### config.mk
export PLATFORM = asap7
export DESIGN_NAME = key_conditioner
export DESIGN_NICKNAME = d
export VERILOG_FILES = /design/src/rtl/key_conditioner.sv
export SDC_FILE = /design/constraint.sdc
export NUM_CORES = 1
export LEC_CHECK = 0
export BUFFER_PORTS_ARGS = -buffer_cell BUFx4_ASAP7_75t_R
export CAP_MARGIN = 20
export CORE_UTILIZATION = 33
export CORNER = TC
export DETAILED_ROUTE_END_ITERATION = 8
export GPL_TIMING_DRIVEN = 0
export PLACE_DENSITY = 0.58
export SETUP_SLACK_MARGIN = 10.0
export SYNTH_ARGS = -nofsm -noshare
export SYNTH_HDL_FRONTEND = slang
export SYNTH_SLANG_ARGS = --single-unit
export TNS_END_PERCENT = 5
### constraint.sdc
# times in ps, capacitances in fF
create_clock -name clk_1khz -period 298 [get_ports clk_1khz]
set_input_delay 29.8 -clock clk_1khz [delete_from_list [all_inputs] [get_ports clk_1khz]]
set_output_delay 29.8 -clock clk_1khz [all_outputs]
set_load 1 [all_outputs]
### src/rtl/key_conditioner.sv
// Button front end: per-key 2-FF sync, debounce FSM, press/release/long strobes.
// Optional auto-repeat strobe on key_rep is built only when KEY_AUTOREPEAT_EN is defined.

module key_conditioner_lane #(
    parameter int DEB_MS  = 20,
    parameter int LONG_MS = 1000,
    parameter int REP_MS  = 200,
    parameter bit ACT_LOW = 1'b0
) (
    input  logic clk_1khz,
    input  logic clr_n,
    input  logic key_raw,
    output logic key_level,
    output logic key_press,
    output logic key_release,
    output logic key_long,
    output logic key_rep
);

    localparam int DW = $clog2(DEB_MS + 1);
    localparam int HW = $clog2(LONG_MS + 1);
    localparam logic [DW-1:0] DEB_LAST  = DW'(DEB_MS - 1);
    localparam logic [HW-1:0] HOLD_LAST = HW'(LONG_MS - 1);

    localparam logic [2:0] ST_IDLE   = 3'd0;
    localparam logic [2:0] ST_DEB_DN = 3'd1;
    localparam logic [2:0] ST_HELD   = 3'd2;
    localparam logic [2:0] ST_LONG   = 3'd3;
    localparam logic [2:0] ST_DEB_UP = 3'd4;

    if (DEB_MS < 2 || REP_MS < 2 || LONG_MS < 1) begin : g_bad_params
        $error("key_conditioner: DEB_MS and REP_MS must be >= 2, LONG_MS >= 1");
    end

    logic [1:0]    sync_q;
    logic          s;
    logic [2:0]    state_q, state_d;
    logic [DW-1:0] deb_q, deb_d;
    logic [HW-1:0] hold_q, hold_d, hold_inc;
    logic          org_long_q, org_long_d;
    logic          level_q, level_d;
    logic          press_q, press_d;
    logic          release_q, release_d;
    logic          long_q, long_d;

`ifdef KEY_AUTOREPEAT_EN
    localparam int RW = $clog2(REP_MS + 1);
    localparam logic [RW-1:0] REP_LAST = RW'(REP_MS - 1);
    logic [RW-1:0] rep_cnt_q, rep_cnt_d;
    logic          rep_q, rep_d;
`endif

    assign s        = sync_q[1];
    // hold timer saturates one short of LONG_MS so a late bounce-back still fires long
    assign hold_inc = (hold_q < HOLD_LAST) ? hold_q + HW'(1) : hold_q;

    always_comb begin
        state_d    = state_q;
        deb_d      = deb_q;
        hold_d     = hold_q;
        org_long_d = org_long_q;
        level_d    = level_q;
        press_d    = 1'b0;
        release_d  = 1'b0;
        long_d     = 1'b0;
`ifdef KEY_AUTOREPEAT_EN
        rep_cnt_d  = rep_cnt_q;
        rep_d      = 1'b0;
`endif
        case (state_q)
            ST_IDLE: begin
                if (s) begin
                    state_d = ST_DEB_DN;
                    deb_d   = DW'(1);
                end
            end
            ST_DEB_DN: begin
                if (!s) begin
                    state_d = ST_IDLE;
                    deb_d   = '0;
                end else if (deb_q >= DEB_LAST) begin
                    state_d = ST_HELD;
                    press_d = 1'b1;
                    level_d = 1'b1;
                    hold_d  = '0;
                    deb_d   = '0;
                end else begin
                    deb_d = deb_q + DW'(1);
                end
            end
            ST_HELD: begin
                if (!s) begin
                    state_d    = ST_DEB_UP;
                    org_long_d = 1'b0;
                    deb_d      = DW'(1);
                    hold_d     = hold_inc;
                end else if (hold_q >= HOLD_LAST) begin
                    state_d = ST_LONG;
                    long_d  = 1'b1;
`ifdef KEY_AUTOREPEAT_EN
                    rep_d     = 1'b1;
                    rep_cnt_d = '0;
`endif
                end else begin
                    hold_d = hold_inc;
                end
            end
            ST_LONG: begin
                if (!s) begin
                    state_d    = ST_DEB_UP;
                    org_long_d = 1'b1;
                    deb_d      = DW'(1);
                end
`ifdef KEY_AUTOREPEAT_EN
                else if (rep_cnt_q >= REP_LAST) begin
                    rep_d     = 1'b1;
                    rep_cnt_d = '0;
                end else begin
                    rep_cnt_d = rep_cnt_q + RW'(1);
                end
`endif
            end
            ST_DEB_UP: begin
                if (s) begin
                    state_d = org_long_q ? ST_LONG : ST_HELD;
                    deb_d   = '0;
                    if (!org_long_q) hold_d = hold_inc;
                end else if (deb_q >= DEB_LAST) begin
                    state_d   = ST_IDLE;
                    release_d = 1'b1;
                    level_d   = 1'b0;
                    deb_d     = '0;
                    hold_d    = '0;
`ifdef KEY_AUTOREPEAT_EN
                    rep_cnt_d = '0;
`endif
                end else begin
                    deb_d = deb_q + DW'(1);
                    if (!org_long_q) hold_d = hold_inc;
                end
            end
            default: begin
                state_d = ST_IDLE;
                deb_d   = '0;
                hold_d  = '0;
                level_d = 1'b0;
            end
        endcase
    end

    always_ff @(posedge clk_1khz or negedge clr_n) begin
        if (!clr_n) begin
            sync_q     <= '0;
            state_q    <= ST_IDLE;
            deb_q      <= '0;
            hold_q     <= '0;
            org_long_q <= 1'b0;
            level_q    <= 1'b0;
            press_q    <= 1'b0;
            release_q  <= 1'b0;
            long_q     <= 1'b0;
        end else begin
            sync_q     <= {sync_q[0], key_raw ^ ACT_LOW};
            state_q    <= state_d;
            deb_q      <= deb_d;
            hold_q     <= hold_d;
            org_long_q <= org_long_d;
            level_q    <= level_d;
            press_q    <= press_d;
            release_q  <= release_d;
            long_q     <= long_d;
        end
    end

`ifdef KEY_AUTOREPEAT_EN
    always_ff @(posedge clk_1khz or negedge clr_n) begin
        if (!clr_n) begin
            rep_cnt_q <= '0;
            rep_q     <= 1'b0;
        end else begin
            rep_cnt_q <= rep_cnt_d;
            rep_q     <= rep_d;
        end
    end
    assign key_rep = rep_q;
`else
    assign key_rep = 1'b0;
`endif

    assign key_level   = level_q;
    assign key_press   = press_q;
    assign key_release = release_q;
    assign key_long    = long_q;

endmodule

module key_conditioner #(
    parameter int                N_KEYS  = 3,
    parameter int                DEB_MS  = 20,
    parameter int                LONG_MS = 1000,
    parameter int                REP_MS  = 200,
    parameter logic [N_KEYS-1:0] ACT_LOW = N_KEYS'(3'b100)
) (
    input  logic              clk_1khz,
    input  logic              clr_n,
    input  logic [N_KEYS-1:0] key_raw,
    output logic [N_KEYS-1:0] key_level,
    output logic [N_KEYS-1:0] key_press,
    output logic [N_KEYS-1:0] key_release,
    output logic [N_KEYS-1:0] key_long,
    output logic [N_KEYS-1:0] key_rep
);

    for (genvar i = 0; i < N_KEYS; i++) begin : g_lane
        key_conditioner_lane #(
            .DEB_MS (DEB_MS),
            .LONG_MS(LONG_MS),
            .REP_MS (REP_MS),
            .ACT_LOW(ACT_LOW[i])
        ) u_lane (
            .clk_1khz   (clk_1khz),
            .clr_n      (clr_n),
            .key_raw    (key_raw[i]),
            .key_level  (key_level[i]),
            .key_press  (key_press[i]),
            .key_release(key_release[i]),
            .key_long   (key_long[i]),
            .key_rep    (key_rep[i])
        );
    end

endmodule
==> impl_metrics.csv <==
group,metric,value,unit
final_layout,area_delta_synth_final,17.5,%
setup_path,critPathLaunchType,"flip-flop",
power_and_ir_drop,p_per_area,7440,mW/mm^2
sta,max_freq,3.27,GHz
logic_synthesis,syn-cell-area,70.4,um^2
logic_synthesis,synth_flop_cell,"DFFASRHQNx1",
setup_path,cp-end-kind,"flip-flop",
sta,slew_violations,0,
cts,htreeDepth,3,
routing,drcViolationCount,0,
final_layout,final_nets,655,
sta,hold_viol,0,
final_layout,final_util,0.398,
floorplan,start_util,0.339,
sta,worst_pin_slew,191,ps
setup_path,r2r_end,"g_lane[2].u_lane.hold_q[4]",
routing,drt-initial-drc-count,107,
setup_path,r2r_cells,6,
sta,rsz0062_at_grt,"true",
cts,numCtsBuffers,9,
cts,clock_latency,65,ps
setup_path,path_max_fanout,8,
final_layout,final_cells,760,
global_route,grt_pass1_wl,2210,um
setup_path,r2r_start,"g_lane[2].u_lane.deb_q[1]",
logic_synthesis,yosysUniqueCellTypes,38,
logic_synthesis,synth_comb_area_leader,"compound AO/OA/AOI/OAI gates",
final_layout,multi_input_area,35.8,um^2
routing,first_pass_iters,4,
floorplan,ioPinCount,20,
power_and_ir_drop,leakage,0.0666,uW
setup_path,slowest_stage,"DFFASRHQNx1",
routing,num_vias,5278,
power_and_ir_drop,vdd_drop_max,0.00255,V
setup_path,path_class,"flip-flop to flip-flop",
logic_synthesis,yosys.area.top_type,"DFFASRHQNx1",
run_status,violations,"setup timing",
placed_design,pre_cts_ws,-52.7,ps
final_layout,nFillCells,1022,
setup_path,rrSetupSlack,-8,ps
routing,m3WireLength,650,um
hold_path,hold_end,"g_lane[2].u_lane.sync_q[0]",
cts,root_buffer,"BUFx4",
placed_design,hpwl,934,um
cts,cts_tree,"built",
logic_synthesis,post_synth_xor_area_fraction,0.00911,
routing,vias_per_cell,6.94,
logic_synthesis,synth_fa_ha_area_frac,0,
logic_synthesis,synth_compound_gate_area_share,0.251,
global_route,grt_max_degree,76,
hold_path,hold_path_class,"primary input to flip-flop",
floorplan,dieArea,276,um^2
floorplan,die_w,16.6,um
global_route,grt_pass1_vias,4859,
routing,post_drt_wl_per_cell,1.73,um
logic_synthesis,syn_inst,520,
final_layout,num_antenna_cells,0,
final_layout,final-seq-area,28.4,um^2
sta,skew,4.42,ps
floorplan,die_y,16.6,um
logic_synthesis,synthArstFlopShare,1.00,
sta,tns,-26.2,ps
floorplan,coreArea,208,um^2
hold_path,min_from,"key_raw[2]",
sta,finalSetupViolCount,11,
setup_path,slowest_delay,76,ps
logic_synthesis,yosysSeqAreaShare,0.404,
global_route,grt_use_total,0.0586,
sta,maxSlewHeadroom,0.403,
routing,ant_nets,0,
logic_synthesis,synth_top_area_share,0.404,
final_layout,drive_gt1_frac,0.289,
sta,period_share,1.03,
hold_path,min_path_cells,4,
logic_synthesis,synth.area.top_cells,"DFFASRHQNx1 (40%), AO21x1 (5.3%), AND3x1 (4.6%)",
setup_path,critPathArrivalTime,351,ps
setup_path,required,344,ps
placed_design,portBuffers,16,
logic_synthesis,yosys_warnings,1,
logic_synthesis,syn_avg_cell_area,0.135,um^2
routing,dr_wl_m4,91,um
logic_synthesis,yosys.area_share.simple,0.249,
run_status,run_status,"finished, violations left",
cts,clk_path_buf_depth,2,
setup_path,crit_chain,"OA211x2 -> OR5x1 -> AO221x1 -> BUFx3 -> OR4x1 -> AOI21x1",
final_layout,final_cell_mix,"DFFASRHQNx1 (75), TIEHIx1 (75), INVx1 (58)",
floorplan,placementRows,53,
placed_design,place_congestion,0.523,
sta,fin_ws,-7.60,ps
routing,wl_m2,547,um
cts,clk_pin_slew,23,ps
job,maxCapViolCount,0,
cts,cts_num_sinks,75,
global_route,overflow,0,
placed_design,place_inst,718,
routing,routed_wl,1320,um
logic_synthesis,synth-seq-cells,75,
sta,min_period,306,ps
-- how the worst max path moves through the flow --
stage | from | to | slack (ps) | cells after the start
5_1_grt | g_lane[0].u_lane.deb_q[2] | g_lane[0].u_lane.hold_q[3] | -16 | 6
3_3_place_gp | g_lane[0].u_lane.hold_q[5] | g_lane[0].u_lane.hold_q[0] | -51 | 7
6_report | g_lane[2].u_lane.deb_q[1] | g_lane[2].u_lane.hold_q[4] | -8 | 6
2_1_floorplan | g_lane[1].u_lane.deb_q[0] | g_lane[1].u_lane.hold_q[9] | -27 | 7
3_5_place_dp | g_lane[0].u_lane.hold_q[5] | g_lane[0].u_lane.hold_q[0] | -53 | 7
4_1_cts | g_lane[1].u_lane.deb_q[0] | g_lane[1].u_lane.hold_q[9] | -21 | 7
-- critical path, delay by kind of cell (launching register included) --
| family | cells | cell delay [ps] |
|---|---|---|
| buf+inv | 1 | 25 |
| compound gates | 3 | 91 |
| flops | 1 | 76 |
| simple gates | 2 | 94 |
-- flip-flops by register name, summed over array words and instances, names as in the netlist --
signal	cells
g_lane.u_lane.hold_q	30
g_lane.u_lane.key_level	3
g_lane.u_lane.state_q	9
g_lane.u_lane.org_long_q	3
g_lane.u_lane.key_press	3
g_lane.u_lane.key_release	3
g_lane.u_lane.sync_q	6
g_lane.u_lane.key_long	3
g_lane.u_lane.deb_q	15
-- cell type report --
| class | count | area share |
|---|---|---|
| repair buffers | 44 | 0.0488 |
| tie cells | 78 | 0.0413 |
| well taps | 106 | 0.0374 |
| clock inverters | 1 | 0.000882 |
| flip-flops and latches | 75 | 0.344 |
| inverters | 61 | 0.0328 |
| clock buffers | 14 | 0.0196 |
| plain buffers | 40 | 0.0420 |
| multi-input cells | 341 | 0.433 |
-- cell families (layout without fill, tap and decap cells) --
family,after synthesis,in the layout
and+or+nand+nor,186,186
xor gates and xnor gates,4,4
buffers and inverters,102,160
AOI/OAI and AO/OA,151,151
other,2,78
DFF,75,75
-- synth_stat cells (all sizes together), types with 13 or more instances --
library cell,instances
AND3,37
OR2,13
DFFASRHQN,75
OR3,27
NAND2,25
OA211,15
AO21,43
INV,61
AND2,22
BUF,41
OA21,22
OAI21,14
NOR2,18
-- what timing repair did --
item / in CTS / in global routing
hold endpoints to repair: 16 / 0
gates cloned: 0 / 0
resized for setup: 8 / 3
pin swaps: 15 / 13
hold buffers: 7 / 0
endpoints found under the setup margin: 32 / 33
setup buffers: 15 / 6
-- metal layers --
metal,track usage,share of wire
M4,0.0145,0.069
M6,0,0
M3,0.114,0.49
M7,0,0
M5,0.0179,0.021
M2,0.140,0.42
-- where the power goes --
group / total, uW / switching [uW] / internal (uW)
logic: 203 / 113 / 89.9
registers: 213 / 14.5 / 199
clock network: 199 / 101 / 98.4
-- metrics by stage --
stage	area [um^2]	hold WS (ps)	total power, uW
floorplan	73.7	8.64	376
global placement	78.4	42.4	399
detailed placement	78.4	42.5	402
CTS	82.2	2.59	613
global route	82.7	0.538	640
finish	82.7	5.63	615
Power figures use the tool's default switching activity.
